==> src/rtl/vga_sync_core.sv <==
// Free-running VGA raster timing generator: sync pulses, beam position,
// registered active-video flag and a pixel-clock-domain frame counter.
module vga_sync_core #(
  parameter int   H_DISPLAY   = 640,
  parameter int   H_FRONT     = 16,
  parameter int   H_SYNC      = 96,
  parameter int   H_BACK      = 48,
  parameter int   V_DISPLAY   = 480,
  parameter int   V_FRONT     = 10,
  parameter int   V_SYNC      = 2,
  parameter int   V_BACK      = 33,
  parameter logic SYNC_ACTIVE = 1'b0
) (
  input  logic       clk,
  input  logic       rst_n,
  input  logic       pix_en,
  output logic       hsync,
  output logic       vsync,
  output logic       display_on,
  output logic [9:0] hpos,
  output logic [9:0] vpos,
  output logic [8:0] frame_no,
  output logic       line_end,
  output logic       frame_end
);

  localparam int H_TOTAL = H_DISPLAY + H_FRONT + H_SYNC + H_BACK;
  localparam int V_TOTAL = V_DISPLAY + V_FRONT + V_SYNC + V_BACK;

  if (H_TOTAL > 1024 || V_TOTAL > 1024) begin : g_size_check
    $error("vga_sync_core: H_TOTAL and V_TOTAL must fit in 10 bits");
  end

  localparam logic [9:0]  H_LAST       = 10'(H_TOTAL - 1);
  localparam logic [9:0]  V_LAST       = 10'(V_TOTAL - 1);
  localparam logic [10:0] H_DISP_W     = 11'(H_DISPLAY);
  localparam logic [10:0] V_DISP_W     = 11'(V_DISPLAY);
  localparam logic [10:0] H_SYNC_BEG_W = 11'(H_DISPLAY + H_FRONT);
  localparam logic [10:0] H_SYNC_END_W = 11'(H_DISPLAY + H_FRONT + H_SYNC);
  localparam logic [10:0] V_SYNC_BEG_W = 11'(V_DISPLAY + V_FRONT);
  localparam logic [10:0] V_SYNC_END_W = 11'(V_DISPLAY + V_FRONT + V_SYNC);
  localparam logic        DISP_AT_ORIGIN = (H_DISPLAY > 0) && (V_DISPLAY > 0);

  logic [9:0] hpos_q, hpos_d;
  logic [9:0] vpos_q, vpos_d;
  logic [8:0] frame_q, frame_d;
  logic       hsync_q, hsync_d;
  logic       vsync_q, vsync_d;
  logic       disp_q, disp_d;
  logic [10:0] hpos_dw, vpos_dw;

  always_comb begin
    hpos_d  = hpos_q;
    vpos_d  = vpos_q;
    frame_d = frame_q;
    if (pix_en) begin
      if (hpos_q == H_LAST) begin
        hpos_d = '0;
        if (vpos_q == V_LAST) begin
          vpos_d  = '0;
          frame_d = frame_q + 9'd1;
        end else begin
          vpos_d = vpos_q + 10'd1;
        end
      end else begin
        hpos_d = hpos_q + 10'd1;
      end
    end
  end

  // Sync and blanking are decoded from the next position so they line up
  // with the counters they describe once registered.
  assign hpos_dw = {1'b0, hpos_d};
  assign vpos_dw = {1'b0, vpos_d};
  assign hsync_d = (hpos_dw >= H_SYNC_BEG_W && hpos_dw < H_SYNC_END_W) ? SYNC_ACTIVE : ~SYNC_ACTIVE;
  assign vsync_d = (vpos_dw >= V_SYNC_BEG_W && vpos_dw < V_SYNC_END_W) ? SYNC_ACTIVE : ~SYNC_ACTIVE;
  assign disp_d  = (hpos_dw < H_DISP_W) && (vpos_dw < V_DISP_W);

  always_ff @(posedge clk) begin
    if (!rst_n) begin
      hpos_q  <= '0;
      vpos_q  <= '0;
      frame_q <= '0;
      hsync_q <= ~SYNC_ACTIVE;
      vsync_q <= ~SYNC_ACTIVE;
      disp_q  <= DISP_AT_ORIGIN;
    end else begin
      hpos_q  <= hpos_d;
      vpos_q  <= vpos_d;
      frame_q <= frame_d;
      hsync_q <= hsync_d;
      vsync_q <= vsync_d;
      disp_q  <= disp_d;
    end
  end

  assign hpos       = hpos_q;
  assign vpos       = vpos_q;
  assign frame_no   = frame_q;
  assign hsync      = hsync_q;
  assign vsync      = vsync_q;
  assign display_on = disp_q;
  assign line_end   = pix_en && (hpos_q == H_LAST);
  assign frame_end  = line_end && (vpos_q == V_LAST);

endmodule

==> config.mk <==
export PLATFORM = asap7
export DESIGN_NAME = vga_sync_core
export DESIGN_NICKNAME = d
export VERILOG_FILES = /design/src/rtl/vga_sync_core.sv
export SDC_FILE = /design/constraint.sdc
export NUM_CORES = 1
export LEC_CHECK = 0
export BUFFER_PORTS_ARGS = -buffer_cell BUFx4_ASAP7_75t_R
export CORE_MARGIN = 1.5
export CORE_UTILIZATION = 60
export CORNER = TC
export CTS_CLUSTER_SIZE = 8
export DETAILED_ROUTE_END_ITERATION = 6
export GPL_ROUTABILITY_DRIVEN = 0
export HOLD_SLACK_MARGIN = 5.0
export PLACE_DENSITY = 0.86
export SLEW_MARGIN = 20
export SYNTH_ARGS = -nofsm -noshare
export SYNTH_HDL_FRONTEND = slang
export SYNTH_SLANG_ARGS = --single-unit
==> constraint.sdc <==
# times in ps, capacitances in fF
create_clock -name clk -period 550 [get_ports clk]
set_input_delay 55 -clock clk [delete_from_list [all_inputs] [get_ports clk]]
set_output_delay 55 -clock clk [all_outputs]
set_load 10 [all_outputs]
==> results.json, run 1 <==
{
  "status": "completed",
  "design.core.area_um2": 42.69,
  "num_antenna_cells": 0,
  "fp.dieH_um": 9.630,
  "worst-slew-pin-transition_ps": 100.8,
  "core.rowCount": 24,
  "synth_seq_area_share_pct": 35.38,
  "max_freq_mhz": 2699,
  "detail_route.vias_per_cell": 6.584,
  "setup.reg_to_reg.worst_slack_ps": 244,
  "post-route-drc-count": 0,
  "yosys_warnings": 1,
  "irDropWorstVdd_uv": 904.6,
  "timing.setup.tns_ps": 0,
  "floorplan.die.width_um": 9.630,
  "worst_setup_hold_path_clk_slew_ps": 29,
  "crit-reg2reg-capture": "frame_no[6]",
  "area_growth_pct": 18.85,
  "power_per_cell_area_nw_per_um2": 3667,
  "cp_data_arrival_time_ps": 315,
  "port_buffers": 36,
  "grt.overflow.total": 0,
  "most-common-layout-cells": "BUFx4_ASAP7_75t_R (36), INVx1_ASAP7_75t_R (33), DFFHQNx1_ASAP7_75t_R (32)",
  "synth_top_cell_by_area": "DFFHQNx1_ASAP7_75t_R",
  "worstSkewPairLatency_ps": 52,
  "grtUsagem3_pct": 12.56,
  "tritoncts": "built",
  "setup_clock_skew_after_layout_ps": 5.030,
  "global_route.usage.m2_pct": 14.57,
  "proportion_of_layout_cells_with_a_drive_suffix_above_1_pct": 37.14,
  "crit_path_required_time_ps": 495,
  "hold_violations": 0,
  "total_number_of_h_tree_levels": 2,
  "synth_seq_cells": 32,
  "length_in_cells_of_the_worst_reg_to_reg_path": 5,
  "use_m4_pct": 3.784,
  "first_global_vias": 1776,
  "detailed_place.area_um2": 30.72,
  "cts-hold-fix-buffers": 0,
  "drv_slew": 0,
  "count_of_buffers_added_by_post_cts_timing_repair_for_setup": 0,
  "detailedRoute.firstPassIterationCount": 2,
  "holdWs_ps": 36.42,
  "grt_max_degree": 24,
  "finalWirelength_um": 481,
  "cp_slowest_cell": "DFFHQNx1_ASAP7_75t_R",
  "setup_viols_final": 0,
  "critPathCaptureType": "output port",
  "p_total_mw": 0.1149,
  "cts.sink_count": 32,
  "drt_iter0_markers": 26,
  "start_util_pct": 61.78,
  "grt-busiest-layer": "M2",
  "layoutNonFillerInstCount": 293,
  "dr_total_vias": 1929,
  "critical_path_peak_fanout": 9,
  "grt_use_total_pct": 6.652,
  "timing.hold.worst_endpoint": "hpos[1]",
  "critPathKind": "reg -> out",
  "timing.final.crit_period_ps": 370.5,
  "cell_family_with_most_cp_delay": "simple AND/OR/NAND/NOR gates",
  "critPathBufInv": 2,
  "nNetsFinal": 247,
  "grt_first_pass_wirelength_um": 780,
  "die-area_um2": 92.74,
  "min_delay_path_depth": 3,
  "max-cap-violations": 0,
  "mostFrequentLayoutCell": "BUFx4_ASAP7_75t_R",
  "dp.cells": 285,
  "clockBufferDepth": 2,
  "worstHoldPathType": "in -> reg",
  "rsz0062_at_grt": "no",
  "postCtsResizedCells": 0,
  "postLayoutCellArea_um2": 31.35,
  "ys_top_cells_by_area": "DFFHQNx1_ASAP7_75t_R (35%), INVx1_ASAP7_75t_R (5.5%), AND3x1_ASAP7_75t_R (5.0%)",
  "final_antenna_net_count": 0,
  "start_kind": "register",
  "power.share.combinational_pct": 5.6,
  "tritoncts_buffer_count": 5,
  "syn-mean-instance-area_um2": 0.1262,
  "power.switching_mw": 0.02761,
  "final_min_period_over_clock_period_pct": 67.36,
  "r2r-start": "hpos[0]",
  "hold_path_startpoint": "pix_en",
  "power_switching_share_pct": 24.02,
  "net_count_synth": 212,
  "synthCells": 209,
  "dp_hpwl_um": 369.3,
  "seqPwrFrac_pct": 60.5,
  "max_slew_margin_pct": 68.50,
  "yosys.area.top_type_share_pct": 35.38,
  "yosys.cell_types.count": 34,
  "netlist_area_um2": 26.38,
  "cell_internal_pwr_mw": 0.08730,
  "static-leakage-power_nw": 32.21,
  "route.detailed.wl_per_inst_um": 1.642,
  "clock_tree.root_cell": "BUFx2_ASAP7_75t_R",
  "crit_path_cells": "AND2x2 -> AND4x1 -> NAND3x2 -> INVx2 -> BUFx4",
  "p_clk_share_pct": 33.9,
  "crit_path_max_incr_delay_ps": 78,
  "design.portCount": 37
}
-- worst max path at each step --
stage	from	slack (ps)	end	cells after the start
after floorplan	vpos[9]	241	display_on	6
after global placement	hpos[5]	245	frame_end	5
after detailed placement	hpos[5]	240	frame_end	5
after CTS	hpos[5]	181	frame_end	5
after global routing	hpos[5]	167	frame_end	5
final	hpos[5]	180	frame_end	5
-- flip-flops by register name (all words and copies together) (netlist names) --
register,flops
frame_no,9
display_on,1
vpos,10
hsync,1
vsync,1
hpos,10
-- power groups by stage --
stage / Sequential [mW] / Combinational [mW] / Clock [mW]
3_3_place_gp: 0.0725 / 0.00647 / 0
5_1_grt: 0.0695 / 0.00671 / 0.0416
3_5_place_dp: 0.0726 / 0.00646 / 0
2_1_floorplan: 0.0725 / 0.00521 / 0
6_report: 0.0695 / 0.00645 / 0.0390
4_1_cts: 0.0696 / 0.00649 / 0.0389
-- per-layer routing --
layer	routed length [µm]	vias to the layer above
M1	-	778
M2	183	1006
M3	228	126
M4	58	19
M5	11	0
M6	0	0
M7	0	-
-- worst min-delay path: cells and delay by family --
family / cells / cell delay, ps
buffers and inverters: 1 / 24
AND/OR/NAND/NOR: 2 / 24
-- cells in the mapped netlist --
cell and count:
INVx1_ASAP7_75t_R 33, DFFHQNx1_ASAP7_75t_R 32, AND3x1_ASAP7_75t_R 15, OR3x1_ASAP7_75t_R 15, AND2x2_ASAP7_75t_R 11, NOR2x1_ASAP7_75t_R 10, AO21x1_ASAP7_75t_R 9, OR2x2_ASAP7_75t_R 8
XNOR2x2_ASAP7_75t_R 8, NAND2x1_ASAP7_75t_R 7, OR4x1_ASAP7_75t_R 7, OR5x1_ASAP7_75t_R 7, INVx2_ASAP7_75t_R 5, OAI21x1_ASAP7_75t_R 5, AND4x1_ASAP7_75t_R 4, AND5x1_ASAP7_75t_R 4
AO31x2_ASAP7_75t_R 4, BUFx2_ASAP7_75t_R 4, AOI21x1_ASAP7_75t_R 2, BUFx3_ASAP7_75t_R 2, NOR3x1_ASAP7_75t_R 2, OA21x2_ASAP7_75t_R 2, OA31x2_ASAP7_75t_R 2, AND4x2_ASAP7_75t_R 1
AND5x2_ASAP7_75t_R 1, AO211x2_ASAP7_75t_R 1, AO21x2_ASAP7_75t_R 1, AO221x1_ASAP7_75t_R 1, BUFx4f_ASAP7_75t_R 1, BUFx6f_ASAP7_75t_R 1, NAND3x2_ASAP7_75t_R 1, NOR2x2_ASAP7_75t_R 1
OA211x2_ASAP7_75t_R 1, XNOR2x1_ASAP7_75t_R 1
-- stage by stage --
stage / setup slack (ps) / utilization [%]
2_1_floorplan: 240.7 / -
3_3_place_gp: 245.1 / 71.96
3_5_place_dp: 240.2 / 71.96
4_1_cts: 180.8 / 73.43
5_1_grt: 167.2 / 73.43
6_report: 179.5 / 73.43
-- final cells by class --
type / count / area, µm²
Sequential cell: 32 / 9.331
Tap cell: 48 / 1.400
Multi-Input combinational cell: 131 / 14.58
Timing Repair Buffer: 36 / 3.674
Clock buffer: 8 / 0.6269
Fill cell: 217 / 11.34
Inverter: 38 / 1.735
-- cells by family (layout without fill, tap and decap cells) --
family | after synthesis | in the layout | share of synthesized area [%]
and+or+nand+nor | 94 | 94 | 35.43
AOI/OAI and AO/OA | 28 | 28 | 14.32
buffers and inverters | 46 | 82 | 9.342
xor gates and xnor gates | 9 | 9 | 5.528
DFF | 32 | 32 | 35.38
No activity file was read; power rests on OpenSTA's default activity.
==> inputs of run 2 (changes only) <==
--- a/config.mk
+++ b/config.mk
@@ -5,15 +5,16 @@
 export SDC_FILE = /design/constraint.sdc
 export NUM_CORES = 1
 export LEC_CHECK = 0
+export ABC_AREA = 1
 export BUFFER_PORTS_ARGS = -buffer_cell BUFx4_ASAP7_75t_R
 export CORE_MARGIN = 1.5
-export CORE_UTILIZATION = 60
+export CORE_UTILIZATION = 51
 export CORNER = TC
 export CTS_CLUSTER_SIZE = 8
 export DETAILED_ROUTE_END_ITERATION = 6
 export GPL_ROUTABILITY_DRIVEN = 0
 export HOLD_SLACK_MARGIN = 5.0
-export PLACE_DENSITY = 0.86
+export PLACE_DENSITY = 0.77
 export SLEW_MARGIN = 20
 export SYNTH_ARGS = -nofsm -noshare
 export SYNTH_HDL_FRONTEND = slang
==> constraint.sdc (replaced) <==
# times in ps, capacitances in fF
create_clock -name clk -period 297 [get_ports clk]
set_input_delay 29.7 -clock clk [delete_from_list [all_inputs] [get_ports clk]]
set_output_delay 29.7 -clock clk [all_outputs]
set_load 10 [all_outputs]
==> run 2 against run 1 <==
Compared with the run above: non-clock buffer count is 17 higher; setup slack got worse by 170 ps; sequential power increased by 84%; synthesized cell count increased by 15%; clock skew shrank 0.84 ps; cell area increased by 15%; critical endpoint unchanged; largest power group unchanged.
==> results.json, run 2 <==
{
  "yosys_warnings": 1,
  "crit_path_max_incr_delay_ps": 70,
  "postSynth.asyncResetShare_pct": 0,
  "multi_input_area_um2": 17.23,
  "setup_clock_skew_after_layout_ps": 4.191,
  "p_clk_share_pct": 34.0,
  "max_slew_margin_pct": 72.12,
  "power_per_cell_area_nw_per_um2": 5888,
  "worst_setup_hold_path_clk_slew_ps": 29,
  "tritoncts": "built",
  "cp_data_arrival_time_ps": 255,
  "worstHoldPathType": "in -> reg",
  "total_number_of_h_tree_levels": 2,
  "dp.cells": 336,
  "cell_internal_pwr_mw": 0.1613,
  "finalWirelength_um": 535,
  "port_buffers": 36,
  "grt_max_degree": 18,
  "detail_route.vias_per_cell": 5.932,
  "rsz0062_at_grt": "no",
  "post-route-drc-count": 0,
  "worst-slew-pin-transition_ps": 89.22,
  "power_switching_share_pct": 24.33,
  "design.core.area_um2": 54.72,
  "grt_use_total_pct": 6.177,
  "nNetsFinal": 300,
  "hold_violations": 0,
  "mostFrequentLayoutCell": "INVx1_ASAP7_75t_R",
  "synthCells": 241,
  "syn-mean-instance-area_um2": 0.1207,
  "first_global_vias": 1992,
  "die-area_um2": 111.3,
  "synth_top_cell_by_area": "DFFHQNx1_ASAP7_75t_R",
  "most-common-layout-cells": "INVx1_ASAP7_75t_R (39), NOR2x1_ASAP7_75t_R (36), BUFx4_ASAP7_75t_R (35)",
  "critPathBufInv": 2,
  "final_min_period_over_clock_period_pct": 95.98,
  "layoutNonFillerInstCount": 352,
  "yosys.area.top_type_share_pct": 32.08,
  "critPathKind": "reg -> out",
  "holdWs_ps": 12.86,
  "crit_path_cells": "NOR2x2 -> NAND2x2 -> NOR2x2 -> INVx3 -> NOR2x2 -> AND4x1 -> BUFx6f",
  "detailedRoute.firstPassIterationCount": 2,
  "dominantRegCellSynth": "DFFHQNx1_ASAP7_75t_R",
  "timing.final.crit_period_ps": 285.1,
  "worstSkewPairLatency_ps": 51,
  "num_antenna_cells": 0,
  "netlist_area_um2": 29.09,
  "tritoncts_buffer_count": 5,
  "cell_family_with_most_cp_delay": "simple AND/OR/NAND/NOR gates",
  "ys_top_cells_by_area": "DFFHQNx1_ASAP7_75t_R (32%), NOR2x1_ASAP7_75t_R (11%), NAND2x1_ASAP7_75t_R (6.6%)",
  "cp_common_cell": "NOR2x2_ASAP7_75t_R",
  "critical_path_peak_fanout": 5,
  "timing.setup.tns_ps": 0,
  "cts.sink_count": 32,
  "drt_iter0_markers": 22,
  "start_kind": "register",
  "status": "completed",
  "final.fill_count": 297,
  "grt_first_pass_wirelength_um": 877,
  "power.switching_mw": 0.05186,
  "synth_top_cells_by_count": "INVx1_ASAP7_75t_R (39), NOR2x1_ASAP7_75t_R (36), DFFHQNx1_ASAP7_75t_R (32)",
  "setup_viols_final": 0,
  "floorplan.die.width_um": 10.55,
  "max-cap-violations": 0,
  "synth_seq_area_share_pct": 32.08,
  "core.rowCount": 27,
  "static-leakage-power_nw": 37.92,
  "route.detailed.wl_per_inst_um": 1.520,
  "synth_seq_cells": 32,
  "net_count_synth": 244,
  "design.portCount": 37,
  "critPathCaptureType": "output port",
  "max_freq_mhz": 3508,
  "clock_tree.root_cell": "BUFx2_ASAP7_75t_R",
  "area_growth_pct": 24.46,
  "drv_slew": 0,
  "final-seq-area_um2": 9.346,
  "start_util_pct": 53.16,
  "fp.dieH_um": 10.55,
  "seqPwrFrac_pct": 60.1,
  "dr_total_vias": 2088,
  "clockBufferDepth": 2,
  "yosys.cell_types.count": 27,
  "proportion_of_layout_cells_with_a_drive_suffix_above_1_pct": 37.25,
  "post-synth-top-count-cell": "INVx1_ASAP7_75t_R",
  "irDropWorstVdd_uv": 1395,
  "final_antenna_net_count": 0,
  "grt.overflow.total": 0,
  "power.share.combinational_pct": 6.0,
  "crit_path_required_time_ps": 267,
  "cp_slowest_cell": "DFFHQNx2_ASAP7_75t_R",
  "dp_hpwl_um": 437.2
}
## run 2: cell types whose count changed after synthesis, sizes merged, moves of 9 or more
cell | before | now
NOR2 | 11 | 42
OR3 | 15 | 2
NAND2 | 7 | 25
XNOR2 | 9 | 0
NAND3 | 1 | 11
INV | 38 | 47
## run 2: cell type report
cell class	instances	share of cell area (%)
clock buffer	8	1.732
inverter	47	6.162
multi-input combinational	158	47.60
tap	54	4.350
timing repair buffer	53	14.34
sequential	32	25.82
## run 2: layer usage
metal | routed length, µm | global-route usage [%] | vias to the layer above
M1 | - | - | 866
M2 | 212 | 13.21 | 1084
M3 | 252 | 11.89 | 108
M4 | 47 | 2.504 | 30
M5 | 22 | 2.477 | 0
M6 | 0 | 0 | 0
M7 | 0 | 0 | -
## run 2: worst paths after layout
| path | endpoint | cells after the start | startpoint | slack (ps) |
|---|---|---|---|---|
| setup reg to reg | vsync | 8 | hpos[8] | 20 |
| hold / removal | hpos[0] | 3 | pix_en | 13 |
| hold reg to reg | frame_no[1] | 1 | frame_no[1] | 66 |
| setup / recovery | frame_end | 7 | hpos[0] | 12 |
## run 2: cells by family after synthesis
| logic type | after synthesis | synth area share [%] |
|---|---|---|
| xor+xnor | 8 | 4.411 |
| compound gates | 34 | 13.38 |
| flops | 32 | 32.08 |
| buf+inv | 51 | 8.672 |
| simple gates | 116 | 41.45 |
## run 2: what timing repair did
| action | CTS | global route |
|---|---|---|
| setup buffers | 5 | 2 |
| hold buffers | 1 | 0 |
| endpoints found under the hold margin | 1 | 0 |
| gates resized for setup | 2 | 1 |
| pin swaps | 0 | 2 |
| endpoints found under the setup margin | 2 | 1 |
## run 2: power groups by stage
stage / logic (mW) / clock network, mW / registers, mW
global route: 0.0134 / 0.0768 / 0.128
CTS: 0.0129 / 0.0731 / 0.128
global placement: 0.0116 / 0 / 0.134
detailed placement: 0.0117 / 0 / 0.134
floorplan: 0.00843 / 0 / 0.134
finish: 0.0128 / 0.0724 / 0.128
## run 2: tightest hold or removal path, cell delays in order
cell and delay, ps:
BUFx4_ASAP7_75t_R 21, NAND2x1_ASAP7_75t_R 14, AND3x1_ASAP7_75t_R 18
## run 2: metrics by stage
stage          power, mW  area [µm²]  utilization (%)  setup WS (ps)
6_report          0.2132       36.20            66.16          11.93
3_5_place_dp      0.1456       34.83            63.66          17.13
5_1_grt           0.2181       36.20            66.16          2.020
4_1_cts           0.2140       36.00            65.79          1.669
3_3_place_gp      0.1456       34.83            63.66          21.77
2_1_floorplan     0.1426       29.09                -         0.4936
==> inputs of run 3 (changes only) <==
--- a/config.mk
+++ b/config.mk
@@ -7,10 +7,9 @@
 export LEC_CHECK = 0
 export ABC_AREA = 1
 export BUFFER_PORTS_ARGS = -buffer_cell BUFx4_ASAP7_75t_R
-export CORE_MARGIN = 1.5
 export CORE_UTILIZATION = 51
 export CORNER = TC
-export CTS_CLUSTER_SIZE = 8
+export CTS_CLUSTER_SIZE = 10
 export DETAILED_ROUTE_END_ITERATION = 6
 export GPL_ROUTABILITY_DRIVEN = 0
 export HOLD_SLACK_MARGIN = 5.0
==> run 3 against run 2 <==
Compared with the run above: routed wire length decreased by 1.3%; cell area increased by 1.1%; die area decreased by 18%; highest routed layer unchanged; largest power group unchanged; worst hold slack improved by 2.7 ps; largest cell class unchanged; clock-buffer cell count decreased by 1; combinational power increased by 4%; setup slack got worse by 1.1 ps; critical path type unchanged.
==> results.json, run 3 (synthesis gave the netlist of run 2 again) <==
{
  "grt.overflow.total": 0,
  "route.m4.wl_um": 48,
  "setup_viols_final": 0,
  "power_switching_share_pct": 24.66,
  "detailroute.wirelength.m3_um": 245,
  "max-cap-violations": 0,
  "cell_internal_pwr_mw": 0.1612,
  "drt_iter0_markers": 18,
  "nNetsFinal": 305,
  "finalWirelength_um": 528,
  "fp.dieH_um": 9.552,
  "timing.final.crit_period_ps": 286.1,
  "max_freq_mhz": 3495,
  "start_kind": "register",
  "global_route.usage.m2_pct": 17.58,
  "grt_max_degree": 18,
  "crit_path_start": "hpos[3]",
  "power.share.combinational_pct": 6.2,
  "most-common-layout-cells": "INVx1_ASAP7_75t_R (39), NOR2x1_ASAP7_75t_R (36), BUFx4_ASAP7_75t_R (35)",
  "postLayoutCoreUtil_pct": 66.91,
  "post-route-worst-setup-slack_ps": 10.87,
  "clock_tree.root_cell": "BUFx2_ASAP7_75t_R",
  "port_buffers": 36,
  "grtUsagem3_pct": 15.03,
  "p_total_mw": 0.2141,
  "static-leakage-power_nw": 38.88,
  "cp_data_arrival_time_ps": 256,
  "dp_hpwl_um": 410.9,
  "die-area_um2": 91.24,
  "detail_route.vias_per_cell": 5.947,
  "hold_path_startpoint": "pix_en",
  "num_antenna_cells": 0,
  "start_util_pct": 53.16,
  "use_m4_pct": 3.307,
  "pre_cts_slack_ps": 11.78,
  "dr_total_vias": 2117,
  "seqPwrFrac_pct": 59.8,
  "area_growth_pct": 25.87,
  "p_clk_share_pct": 34.0,
  "power.switching_mw": 0.05279,
  "route.detailed.wl_per_inst_um": 1.483,
  "mostFrequentLayoutCell": "INVx1_ASAP7_75t_R",
  "grt_first_pass_wirelength_um": 899,
  "setup_clock_skew_after_layout_ps": 4.995,
  "worst-slew-pin-transition_ps": 81.45,
  "cts.sink_count": 32,
  "drv_slew": 0,
  "tritoncts": "built",
  "core.rowCount": 27,
  "r2r-start": "hpos[0]",
  "post-route-drc-count": 0,
  "clockBufferDepth": 2,
  "worst_setup_hold_path_clk_slew_ps": 28,
  "irDropWorstVdd_uv": 1349,
  "tritoncts_buffer_count": 5,
  "grt_use_total_pct": 7.920,
  "final.fill_count": 307,
  "final_min_period_over_clock_period_pct": 96.34,
  "m2_length_um": 215,
  "max_slew_margin_pct": 74.55,
  "hold_violations": 0,
  "power_per_cell_area_nw_per_um2": 5847,
  "critPathCaptureType": "output port",
  "critPathKind": "reg -> out",
  "crit_path_required_time_ps": 267,
  "detailedRoute.firstPassIterationCount": 2,
  "layoutNonFillerInstCount": 356,
  "final_antenna_net_count": 0,
  "total_number_of_h_tree_levels": 2,
  "floorplan.die.width_um": 9.552,
  "length_in_cells_of_the_worst_reg_to_reg_path": 10,
  "first_global_vias": 2017,
  "critical_path_peak_fanout": 3,
  "status": "completed",
  "worstSkewPairLatency_ps": 52,
  "dp.cells": 335,
  "min_delay_path_depth": 3,
  "worstHoldPathType": "in -> reg",
  "proportion_of_layout_cells_with_a_drive_suffix_above_1_pct": 38.08,
  "grt-busiest-layer": "M2",
  "design.portCount": 37,
  "design.core.area_um2": 54.72
}
-- run 3: path summary, 6_finish.rpt --
| path | end | slack (ps) |
|---|---|---|
| worst max register to register | display_on | 20 |
| worst min-delay path | hpos[0] | 16 |
| worst max-delay path | line_end | 11 |
| worst min register to register | frame_no[1] | 65 |
-- run 3: through the flow --
step | setup TNS [ps] | hold slack (ps) | instance area (µm²)
after floorplan | 0 | 48.31 | 29.09
after global placement | 0 | 63.99 | 34.74
after detailed placement | 0 | 64.76 | 34.74
after CTS | 0 | 14.48 | 36.06
after global routing | -0.5787 | 11.58 | 36.61
final | 0 | 15.58 | 36.61
-- run 3: power groups by stage --
stage / sequential, mW / combinational (mW) / clock (mW)
final: 0.128 / 0.0133 / 0.0727
after global routing: 0.128 / 0.0138 / 0.0784
after CTS: 0.128 / 0.0133 / 0.0737
after detailed placement: 0.134 / 0.0116 / 0
after global placement: 0.134 / 0.0116 / 0
after floorplan: 0.134 / 0.00843 / 0
-- run 3: timing repair --
action                                  CTS  global route
gates cloned                              0             0
resized for setup                         2             1
hold endpoints to repair                  1             0
setup buffers                             7             6
endpoints found under the setup margin    2             2
pin swaps                                 0             4
hold buffers                              1             0
-- run 3: worst max-delay path, cell delays in order (launching register included) --
cell                  delay (ps)
DFFHQNx1_ASAP7_75t_R          61
NOR2x1_ASAP7_75t_R            20
NAND2x2_ASAP7_75t_R           20
NOR2x2_ASAP7_75t_R            18
INVx3_ASAP7_75t_R             15
NOR2x2_ASAP7_75t_R            12
BUFx3_ASAP7_75t_R             22
BUFx4_ASAP7_75t_R             35
-- run 3: layout make-up --
| class | count | area, µm² | share of cell area, % |
|---|---|---|---|
| well taps | 54 | 1.575 | 4.301 |
| multi-input cells | 158 | 17.23 | 47.07 |
| clock buffers | 7 | 0.5978 | 1.633 |
| flip-flops and latches | 32 | 9.346 | 25.53 |
| inverters | 47 | 2.231 | 6.093 |
| repair buffers | 58 | 5.628 | 15.37 |
-- run 3: routing by layer --
layer	up-vias	share of wire, %
M1	875	-
M5	0	3.6
M7	-	0
M6	0	0
M2	1114	41
M4	25	9.1
M3	103	46
